--- src/rtl/intc_pkg.sv ---
// intc_pkg: shared definitions for interrupt_priority_controller.
//   MAX_LINES / MAX_IDX_W - upper bound on request lines (DATA_WIDTH 12 allows 2047)
//   prio_t                - result of the lowest-set-bit priority encoder
//   idx_width()           - index width for a given line count ($clog2, minimum 1)
//   none_code()           - all-ones "no interrupt" code for a data width
//   lowest_set()          - lowest-index set bit of a request vector
package intc_pkg;

  localparam int unsigned MAX_LINES = 2048;
  localparam int unsigned MAX_IDX_W = 11;

  typedef struct packed {
    logic                 found;
    logic [MAX_IDX_W-1:0] idx;
  } prio_t;

  function automatic int unsigned idx_width(input int unsigned lines);
    return (lines > 1) ? $clog2(lines) : 1;
  endfunction

  function automatic logic [31:0] none_code(input int unsigned dw);
    return (dw >= 32) ? '1 : ((32'd1 << dw) - 32'd1);
  endfunction

  // Ascending scan that latches only the first hit, so the lowest index wins.
  function automatic prio_t lowest_set(input logic [MAX_LINES-1:0] v);
    prio_t r;
    r = '0;
    for (int unsigned i = 0; i < MAX_LINES; i++) begin
      if (v[i] && !r.found) begin
        r.found = 1'b1;
        r.idx   = MAX_IDX_W'(i);
      end
    end
    return r;
  endfunction

endpackage

--- src/rtl/irq_synchronizer.sv ---
// irq_synchronizer: STAGES-deep flop chain per request line plus a "prev"
// register holding the previous synchronised value.
//   clk, rst  - clock, synchronous active-high reset
//   async_in  - asynchronous request lines
//   synced    - synchronised request level
//   rise      - synced & ~prev (one-cycle rising-edge pulse)
module irq_synchronizer #(
  parameter int unsigned WIDTH  = 1,
  parameter int unsigned STAGES = 2
) (
  input  logic             clk,
  input  logic             rst,
  input  logic [WIDTH-1:0] async_in,
  output logic [WIDTH-1:0] synced,
  output logic [WIDTH-1:0] rise
);

  logic [WIDTH-1:0] chain [STAGES];
  logic [WIDTH-1:0] prev;

  always_ff @(posedge clk) begin
    if (rst) begin
      for (int unsigned s = 0; s < STAGES; s++) chain[s] <= '0;
      prev <= '0;
    end else begin
      chain[0] <= async_in;
      for (int unsigned s = 1; s < STAGES; s++) chain[s] <= chain[s-1];
      prev <= chain[STAGES-1];
    end
  end

  assign synced = chain[STAGES-1];
  assign rise   = synced & ~prev;

endmodule

--- src/rtl/interrupt_priority_controller.sv ---
// interrupt_priority_controller: latches per-line pending requests (edge or
// level per line), applies a run-time mask and reports the lowest-index
// unmasked pending line. Software can create/dismiss/mask lines.
//   clk, rst        - clock, synchronous active-high reset
//   irq             - asynchronous request lines
//   create          - set pending for line data_in[DATA_WIDTH-2:0]
//   dismiss         - clear pending for that line (wins over create)
//   mask_write      - mask bit data_in[DATA_WIDTH-1] for that line
//   data_in         - command word
//   next_interrupt  - registered lowest unmasked pending index, else all ones
//   irq_active      - registered, next_interrupt != NONE
//   lost_count      - saturating count of edges lost on already-pending lines
module interrupt_priority_controller
  import intc_pkg::*;
#(
  parameter int unsigned      LINES       = 24,
  parameter int unsigned      DATA_WIDTH  = 12,
  parameter int unsigned      SYNC_STAGES = 2,
  parameter logic [LINES-1:0] EDGE_LINES  = '1,
  parameter logic [LINES-1:0] MASK_INIT   = '0
) (
  input  logic                  clk,
  input  logic                  rst,
  input  logic [LINES-1:0]      irq,
  input  logic                  create,
  input  logic                  dismiss,
  input  logic                  mask_write,
  input  logic [DATA_WIDTH-1:0] data_in,
  output logic [DATA_WIDTH-1:0] next_interrupt,
  output logic                  irq_active,
  output logic [7:0]            lost_count
);

  localparam logic [DATA_WIDTH-1:0] NONE = DATA_WIDTH'(none_code(DATA_WIDTH));

  logic [LINES-1:0]      synced, rise;
  logic [LINES-1:0]      pending, pending_n;
  logic [LINES-1:0]      mask, mask_n;
  logic [7:0]            lost_n;
  logic [DATA_WIDTH-2:0] cmd_idx;
  logic                  cmd_valid;
  logic [LINES-1:0]      cmd_onehot;
  logic [LINES-1:0]      hw_set, dis_vec, cre_vec, lost_vec;
  int unsigned           lost_sum;
  prio_t                 prio;

  irq_synchronizer #(
    .WIDTH (LINES),
    .STAGES(SYNC_STAGES)
  ) u_sync (
    .clk     (clk),
    .rst     (rst),
    .async_in(irq),
    .synced  (synced),
    .rise    (rise)
  );

  // All three commands share the index field; out-of-range indices decode to no line.
  assign cmd_idx    = data_in[DATA_WIDTH-2:0];
  assign cmd_valid  = (32'(cmd_idx) < LINES);
  assign cmd_onehot = cmd_valid ? (LINES'(1) << cmd_idx) : '0;

  always_comb begin
    hw_set  = (EDGE_LINES & rise) | (~EDGE_LINES & synced);
    dis_vec = dismiss ? cmd_onehot : '0;
    cre_vec = (create && !dismiss) ? cmd_onehot : '0;
    // Hardware set is OR'd last so it beats a same-cycle dismiss.
    pending_n = ((pending & ~dis_vec) | cre_vec) | hw_set;

    mask_n = mask;
    if (mask_write) begin
      mask_n = data_in[DATA_WIDTH-1] ? (mask | cmd_onehot) : (mask & ~cmd_onehot);
    end

    lost_vec = EDGE_LINES & rise & pending & ~dis_vec;
    lost_sum = 32'(lost_count);
    for (int unsigned i = 0; i < LINES; i++) lost_sum = lost_sum + 32'(lost_vec[i]);
    lost_n = (lost_sum > 255) ? 8'hFF : 8'(lost_sum);

    prio = lowest_set(MAX_LINES'(pending & ~mask));
  end

  always_ff @(posedge clk) begin
    if (rst) begin
      pending        <= '0;
      mask           <= MASK_INIT;
      lost_count     <= '0;
      next_interrupt <= NONE;
      irq_active     <= 1'b0;
    end else begin
      pending        <= pending_n;
      mask           <= mask_n;
      lost_count     <= lost_n;
      next_interrupt <= prio.found ? DATA_WIDTH'(prio.idx) : NONE;
      irq_active     <= prio.found;
    end
  end

endmodule

--- config.mk ---
export PLATFORM = ihp-sg13g2
export DESIGN_NAME = interrupt_priority_controller
export DESIGN_NICKNAME = d
export VERILOG_FILES = /design/src/rtl/intc_pkg.sv /design/src/rtl/irq_synchronizer.sv /design/src/rtl/interrupt_priority_controller.sv
export SDC_FILE = /design/constraint.sdc
export NUM_CORES = 1
export LEC_CHECK = 0
export BUFFER_PORTS_ARGS = -buffer_cell sg13g2_buf_2
export CORE_MARGIN = 20
export CORE_UTILIZATION = 55
export DETAILED_ROUTE_END_ITERATION = 8
export GPL_TIMING_DRIVEN = 0
export PLACE_DENSITY = 0.76
export SYNTH_ARGS = -nofsm -noshare
export SYNTH_HDL_FRONTEND = slang
export SYNTH_HIERARCHICAL = 1
export SYNTH_SLANG_ARGS = --single-unit
--- constraint.sdc ---
create_clock -name clk -period 3.7 [get_ports clk]
set_clock_uncertainty 0.1 [all_clocks]
set_input_delay 0.185 -clock clk [delete_from_list [all_inputs] [get_ports clk]]
set_output_delay 0.185 -clock clk [all_outputs]
set_load 0.05 [all_outputs]
After elaboration in Yosys (flattened, before gate mapping)

Memory sizes are Yosys's and may differ from the RTL's.
Index checks and enable logic that the tools add are counted.

Shifts and indexed selects: 1
Reduce and logical (&&, ||, !) cells: 4107
$add $sub $neg: 24
Muxes and demuxes: 2059
Magnitude comparators: 2
Bitwise operators: 16

Operators with widths:

| cell                  | number |
|---|---|
| $mux W12              | 2049 |
| $and A24 B2048 Y2048  | 1 |
| $logic_and A1 B1 Y1   | 2048 |
| $logic_not A1 Y1      | 2048 |
| $not A24 Y2048        | 1 |
| $reduce_or A1026 Y1   | 1 |
| $reduce_or A514 Y1    | 1 |
| $reduce_or A258 Y1    | 1 |
| $mux W24              | 6 |
| $reduce_or A130 Y1    | 1 |
| $and A24 B24 Y24      | 5 |
| $not A24 Y24          | 3 |
| $or A24 B24 Y24       | 3 |
| $reduce_or A66 Y1     | 1 |
| $reduce_or A34 Y1     | 1 |
| $add A31 B1 Y32       | 1 |
| $gt A32 B8 Y1 const B | 1 |
| $add A30 B1 Y31       | 1 |
| $add A29 B1 Y30       | 1 |
| $add A28 B1 Y29       | 1 |
| $add A27 B1 Y28       | 1 |
| $add A26 B1 Y27       | 1 |
| $add A25 B1 Y26       | 1 |
| $add A24 B1 Y25       | 1 |
| 27 further kinds      | 30 |

Output and inout port bits: 21
Input port bits: 41
Memories: 1
Bits in writable memories: 48
Word-level logic and storage cells: 6227
Register bits after elaboration: 93

Memories:

| memory       | depth | bits a word | read ports | clocked after Yosys merged registers in | write ports | line                   | source |
|---|---|---|---|---|---|---|---|
| u_sync.chain | 2     | 24          | 2          | 0                                       | 2           | irq_synchronizer.sv:18 | `logic [WIDTH-1:0] chain [STAGES];` |

Logic depth before layout (Yosys ltp)

Gate-level depths: netlist of the first run.

Depth after elaboration: 6146
Gate-level depth with buffers: 20
Gate-level depth less buffers: 16

By module

The synthesis of the first run kept the hierarchy.

By module, submodules not included:

| module                        | area an instance (µm²) | instances | cells an instance |
|---|---|---|---|
| interrupt_priority_controller | 9220.5                 | 1         | 721 |
| irq_synchronizer              | 5196.4                 | 1         | 201 |

Worst setup path after synthesis of the first run

Ideal clock, no wire load.

Path type: input-to-reg
Start point: input data_in[8]
End point: register lost_count[0]
Slack: 652 ps
Data required time: 3472 ps
Arrival time: 2820 ps
Stages: 17
Cell sequence: nor4_2 -> nand2_2 -> o21ai_1 -> a221oi_1 -> buf_4 -> xnor2_1 -> xor2_1 -> xor2_1 -> nand2_1 -> a221oi_1 -> xor2_1 -> nor3_1 -> nor4_2 -> a221oi_1 -> or4_1 -> buf_4 -> o21ai_1

Word-level cells in the longest chain between the ends: 31

RTL lines:

| element                                          | line                                                                     | source |
|---|---|---|
| from (decl)                                      | interrupt_priority_controller.sv:28                                      | `input logic [DATA_WIDTH-1:0] data_in,` |
| $lt A11 B5 Y1 or $shl A1 B11 Y24 (tied branches) | interrupt_priority_controller.sv:60, interrupt_priority_controller.sv:61 |  |
| $mux W24 (*)                                     | interrupt_priority_controller.sv:61                                      | `assign cmd_onehot = cmd_valid ? (LINES'(1) << cmd_idx) : '0;` |
| $mux W24 (*)                                     | interrupt_priority_controller.sv:65                                      | `dis_vec = dismiss ? cmd_onehot : '0;` |
| $not A24 Y24 (*)                                 | interrupt_priority_controller.sv:75                                      | `lost_vec = EDGE_LINES & rise & pending & ~dis_vec;` |
| $and A24 B24 Y24 (*)                             | interrupt_priority_controller.sv:75                                      |  |
| $add A8 B1 Y9                                    | interrupt_priority_controller.sv:77                                      | `for (int unsigned i = 0; i < LINES; i++) lost_sum = lost_sum + 32'(lost_vec[i]);` |
| $add A9 B1 Y10                                   | interrupt_priority_controller.sv:77                                      |  |
| $add A10 B1 Y11                                  | interrupt_priority_controller.sv:77                                      |  |
| (+15 left out)                                   | n/a                                                                      |  |
| $add A26 B1 Y27                                  | interrupt_priority_controller.sv:77                                      |  |
| $add A27 B1 Y28                                  | interrupt_priority_controller.sv:77                                      |  |
| $add A28 B1 Y29                                  | interrupt_priority_controller.sv:77                                      |  |
| $add A29 B1 Y30                                  | interrupt_priority_controller.sv:77                                      |  |
| $add A30 B1 Y31                                  | interrupt_priority_controller.sv:77                                      |  |
| $add A31 B1 Y32 (*)                              | interrupt_priority_controller.sv:77                                      |  |
| $gt A32 B8 Y1                                    | interrupt_priority_controller.sv:78                                      | `lost_n = (lost_sum > 255) ? 8'hFF : 8'(lost_sum);` |
| $mux W8 (*)                                      | interrupt_priority_controller.sv:78                                      |  |
| to (signal assigned)                             | interrupt_priority_controller.sv:93                                      | `lost_count <= lost_n;` |
| to (decl)                                        | interrupt_priority_controller.sv:31                                      | `output logic [7:0] lost_count` |

Mark *: on every way between the ends. The rest lies on a longest branch, timed or not.
A chain may end at the register's enable or synchronous reset.

==> impl_metrics.toml, run 1 <==
[critical_path]
crit_chain = "nor2b_1 > and2_1 > o21ai_1 > a221oi_1 > buf_4 > xnor2_1 > xor2_1 > xor2_1 > nand2_1 > a221oi_1 > xor2_1 > nor3_1 > nor4_2 > buf_2 > a221oi_1 > or4_1 > buf_4 > o21ai_1"
r2r_setup_slack_ns = 0.38
cp.arrival_ns = 3.45
end_kind = "flop"
cp-start-kind = "flop"
slowest_stage = "xor2_1"
crit_fanout = 7
cp_slowest_stage_delay_ns = 0.27
critPathTopFamily = "simple AND/OR/NAND/NOR gates"
setup.worst_path.class = "flop to flop"
rr_endpoint = "lost_count[5]$_SDFF_PP0_"
cp_num_buf_inv = 3
worst-r2r-cell-count = 18
rr_startpoint = "u_sync/chain[0][26]$_SDFF_PP0_"
required_ns = 3.82

[sta]
layout_min_cycle_time_ns = 3.32
fmax_mhz = 301
worst_slack_ns = 0.375
grt_setup_unrepaired = "no"
drv_fanout = 1
finalMaxSlewViolations = 0
whs_ns = 0.0477
finalHoldViolations = 0
period_share_pct = 89.9
finalSetupViolations = 0
worstMarginPinSlew_ns = 0.545
setup_tns_ns = 0
slew_headroom_pct = 78.2

[floorplan]
core_um2 = 24800
num_tap_cells = 0
row_count = 41
start_util_pct = 57.3
die_h_um = 201
die_area_um2 = 40400
die_w_um = 201
boundaryPins = 62

[synth]
netlist_area_um2 = 14200
yosysWarnings = 4
postSynthAreaPerCell_um2 = 15.9
synthesis.instances = 898

[cts]
htree_levels = 5
cts_tree = "done"
cts_buffer_depth = 3
clk_latency_ns = 0.37
cts_resized = 0
path_clk_slew_ns = 0.02
cts_sinks = 136
numCtsBuffers = 49
cts_root_buf = "buf_8"

[outcome]
violations = "fanout limit"
status = "finished, violations left"

[route]
via_count = 6813
drc_errors = 0
wire_per_inst_um = 23.7
first_pass_iters = 5
routed-wl-metal4_mm = 1.41
wl_metal2_mm = 14.9
dr_wl_metal3_mm = 12.4
vias_per_cell = 5.62
drtAntennaViolNets = 0
drt_iter0_drc = 350
routed_wl_mm = 28.8

[global_routing]
grt_pass1_vias = 6691
track_usage_pct = 9.73
overflow = 0
antenna_found_initial = 0
grt_max_degree = 17
grt_pass1_wl_mm = 44.3

[power_and_ir_drop]
cellLeakagePower_nw = 550
vdd_ir_drop_max_mv = 6.95
power.total_mw = 4.26
power_density_nw_per_um2 = 236

[layout]
stdcell_area_um2 = 18000
final_nets = 1247
n_antenna_cell = 0
area_delta_synth_final_pct = 26.5
drive_above_1_share_pct = 16.3

[worst_hold_path]
hold_depth = 2
min_to = "irq_active$_SDFF_PP0_"
min_from = "rst"
hp-class = "primary input to flop"

[placed_design]
placed_area_um2 = 16000
place_ws_ns = -0.0667
io_buffers = 57
place_hpwl_mm = 22.0
globalplace.congestion = 0.516

[run]
max_cap_violations = 0
## through the flow
step / utilization, % / std cells
after global routing: 72.5 / 1212
after floorplan: - / 1032
after detailed placement: 64.3 / 1123
after global placement: 63.3 / 1089
final: 72.5 / 1212
after CTS: 72.3 / 1207
## where the power goes
group	switching [mW]	internal, mW	total, mW
clock network	0.534	1.29	1.82
logic	0.206	0.153	0.359
registers	0.0210	2.06	2.08
total	0.762	3.50	4.26
## worst max-delay path by stage
stage                              startpoint                       end  slack [ns]  depth (start not counted)
5_1_grt        u_sync/chain[0][26]$_SDFF_PP0_  lost_count[3]$_SDFF_PP0_        0.09                         18
2_1_floorplan                      data_in[8]  lost_count[0]$_SDFF_PP0_        0.65                         17
6_report       u_sync/chain[0][26]$_SDFF_PP0_  lost_count[5]$_SDFF_PP0_        0.38                         18
3_3_place_gp                       data_in[8]  lost_count[1]$_SDFF_PP0_      -0.003                         18
3_5_place_dp                       data_in[8]  lost_count[3]$_SDFF_PP0_       -0.07                         18
4_1_cts        u_sync/chain[0][38]$_SDFF_PP0_  lost_count[3]$_SDFF_PP0_        0.23                         19
## flip-flops by register name (all words and copies together), names as in the netlist
name and flops:
u_sync/chain 48, mask 24, pending 24, u_sync/prev 24, lost_count 8, next_interrupt 7, irq_active 1
## worst reg2reg max path: cells and delay by family (launching register included)
kind	cells	stage delay [ns]
simple gates	6	0.96
flops	1	0.17
buf+inv	3	0.39
compound gates	5	0.70
xor+xnor	4	0.89
## layout by cell type, fill, tap and decap left out, types with 10 or more instances in the layout
cell           count
a21oi_1           94
nor2b_1           49
nor2b_2           70
dlygate4sd3_1     27
nand2_1           84
buf_2             59
o21ai_1           62
mux2_1            12
nand2b_1          22
nor3_1            20
inv_1             32
nand4_1           10
dfrbpq_1         136
a21o_1            15
nand3_1           38
buf_8             34
tiehi            136
nor2_1            83
buf_1             84
buf_16            24
and2_1            31
xor2_1            14
xnor2_1           27
## metal layers
metal	share of wire, %	track usage, %	vias to the layer above
Metal3	43	15.2	219
Metal4	4.9	0.222	4
Metal1	-	-	3599
Metal5	0.063	0	-
Metal2	52	24.6	2991
## final cells by class
type	instances	area (um2)
inverter	24	131
tie	136	987
sequential	136	6660
clock inverter	8	43.5
multi-input combinational	678	6690
buffer	58	742
timing repair buffer	123	1260
clock buffer	49	1500
fill	1149	6820
## timing repair
item	in CTS	in global routing
setup endpoints to repair	0	6
endpoints found under the hold margin	26	0
hold buffers	27	0
setup buffers	0	5
Power figures use the tool's default switching activity.
==> run 2, diff against run 1 <==
Settings changed: CORE_MARGIN 20 to default, CTS_BUF_LIST from default to sg13g2_buf_16.
==> run 2 against run 1 <==
The flow still finishes with violations (fanout limit); core utilization is 1.1 points higher; sequential power barely moved; total power grew 18%; setup slack got worse by 0.11 ns; clock power up 41%; global-route usage increased by 0.50 points; critical path depth rose by 5; hold slack gained 0.037 ns; non-clock buffer count shrank 1; first-iteration DRC count up 11%.
==> impl_metrics.toml, run 2 (synthesis gave the netlist of run 1 again) <==
[cts]
cts_root_buf = "buf_16"
path_clk_slew_ns = 0.02
htree_levels = 5
cts_sinks = 136
cts_buffer_depth = 3
cts_tree = "done"
clk_latency_ns = 0.28
numCtsBuffers = 49

[power_and_ir_drop]
power_density_nw_per_um2 = 267
cellLeakagePower_nw = 577
vdd_ir_drop_max_mv = 10.6
internal_power_mw = 4.13
combPwrFrac_pct = 7.2
pwr-share-clk_pct = 51.3
p_sw_mw = 0.877
swShare_pct = 17.5
p_seq_share_pct = 41.5

[layout]
utilization_pct = 73.6
multiInputGateArea_um2 = 6700
largest_register_ffs = 48
final-seq-area_um2 = 6660
layout_common_cells = "dfrbpq_1, tiehi, a21oi_1"
final_nets = 1246
fin_cells = 1211
area_delta_synth_final_pct = 31.6
drive_above_1_share_pct = 16.4
nFillCells = 1078
n_antenna_cell = 0
largest_register = "u_sync/chain"
stdcell_area_um2 = 18700

[placed_design]
place_hpwl_mm = 21.2
io_buffers = 57
dp.cells = 1123
placed_area_um2 = 16000
globalplace.congestion = 0.527
place_ws_ns = -0.0613

[floorplan]
num_tap_cells = 0
row_count = 42
start_util_pct = 56.0
die_w_um = 196
core_um2 = 25500
die_area_um2 = 38400
boundaryPins = 62
die_h_um = 196

[sta]
layout_min_cycle_time_ns = 3.44
period_share_pct = 93.0
drv_fanout = 1
setup_tns_ns = 0
finalMaxSlewViolations = 0
slew_headroom_pct = 79.3
worstMarginPinSlew_ns = 0.520
finalSetupViolations = 0
finalHoldViolations = 0
grt_setup_unrepaired = "no"
fmax_mhz = 291
worst_slack_ns = 0.260

[critical_path]
setup.worst_path.class = "primary input to flop"
end_kind = "flop"
cp-start-kind = "primary input"
slowest_stage = "nor4_2"
crit_chain = "buf_2 > buf_1 > buf_1 > and2_1 > buf_1 > buf_1 > and3_2 > o21ai_1 > a21o_1 > a21o_1 > a21o_1 > a21o_1 > buf_1 > a21o_1 > a221oi_1 > xor2_1 > buf_2 > nor3_1 > nor4_2 > a221oi_1 > or4_1 > buf_4 > o21ai_1"
cp.arrival_ns = 3.48
cp_slowest_stage_delay_ns = 0.32
required_ns = 3.74
crit_fanout = 8

[route]
first_pass_iters = 5
drtAntennaViolNets = 0
dr_wl_metal3_mm = 12.3
wire_per_inst_um = 23.7
via_count = 6910
routed_wl_mm = 28.7
vias_per_cell = 5.71
drc_errors = 0
wl_metal2_mm = 14.9
routed-wl-metal4_mm = 1.53
drt_iter0_drc = 388

[global_routing]
overflow = 0
antenna_found_initial = 0
grt_max_degree = 17
grt_pass1_vias = 6934
track_usage_pct = 10.2
grt_pass1_wl_mm = 45.5

[outcome]
violations = "fanout limit"
status = "finished, violations left"

[worst_hold_path]
hp-class = "primary input to flop"

[run]
max_cap_violations = 0
run 2: changes by cell type in the layout (fill, tap and decap cells not counted):
cell           delta
nand2_2           +1
buf_8            -32
buf_16           +33
buf_1             -1
nand2_1           -1
dlygate4sd3_1     -1
run 2: metrics by stage:
step | power (mW) | hold slack, ns
floorplan | 2.33 | 0.154
global placement | 2.41 | 0.157
detailed placement | 2.43 | 0.161
CTS | 5.02 | 0.0678
global route | 5.14 | 0.0836
finish | 5.01 | 0.0842
run 2: worst max-delay path, delay by kind of cell:
| kind | cells | cell delay (ns) |
|---|---|---|
| simple gates | 5 | 0.94 |
| compound gates | 9 | 1.18 |
| buf+inv | 8 | 1.07 |
| xor+xnor | 1 | 0.14 |
run 2: final cells by class:
class / count / share of cell area [%]
flip-flops and latches: 136 / 35.5
multi-input cells: 678 / 35.7
plain buffers: 58 / 3.96
tie cells: 136 / 5.27
clock buffers: 49 / 11.9
inverters: 24 / 0.697
clock inverters: 8 / 0.232
repair buffers: 122 / 6.72
run 2: layer usage:
metal   track usage [%]  part of all wire, %  vias up
Metal1                -                    -     3596
Metal3             15.5                   43      245
Metal2             26.3                   52     3062
Metal4            0.359                  5.3        7
Metal5                0                 0.24        -
run 2: timing repair:
item                                    4_1_cts  5_1_grt
setup buffers                                 0        5
endpoints found under the setup margin        0        6
hold buffers                                 26        0
resized for setup                             0        1
hold endpoints to repair                     24        0
run 2: worst paths after layout:
path                                       start  slack (ns)  depth (start not counted)                             end
setup / recovery                      data_in[2]        0.26                         23        lost_count[5]$_SDFF_PP0_
hold / removal                        mask_write        0.08                          4            mask[9]$_SDFFE_PP0P_
setup reg to reg  u_sync/chain[0][26]$_SDFF_PP0_        0.31                         18        lost_count[5]$_SDFF_PP0_
hold reg to reg    u_sync/chain[0][2]$_SDFF_PP0_        0.17                          1  u_sync/chain[0][26]$_SDFF_PP0_
run 2: power by group through the flow:
stage / combinational [mW] / clock [mW] / sequential (mW)
5_1_grt: 0.392 / 2.66 / 2.08
2_1_floorplan: 0.218 / 0 / 2.11
3_3_place_gp: 0.318 / 0 / 2.09
4_1_cts: 0.351 / 2.59 / 2.08
6_report: 0.361 / 2.57 / 2.08
3_5_place_dp: 0.333 / 0 / 2.09
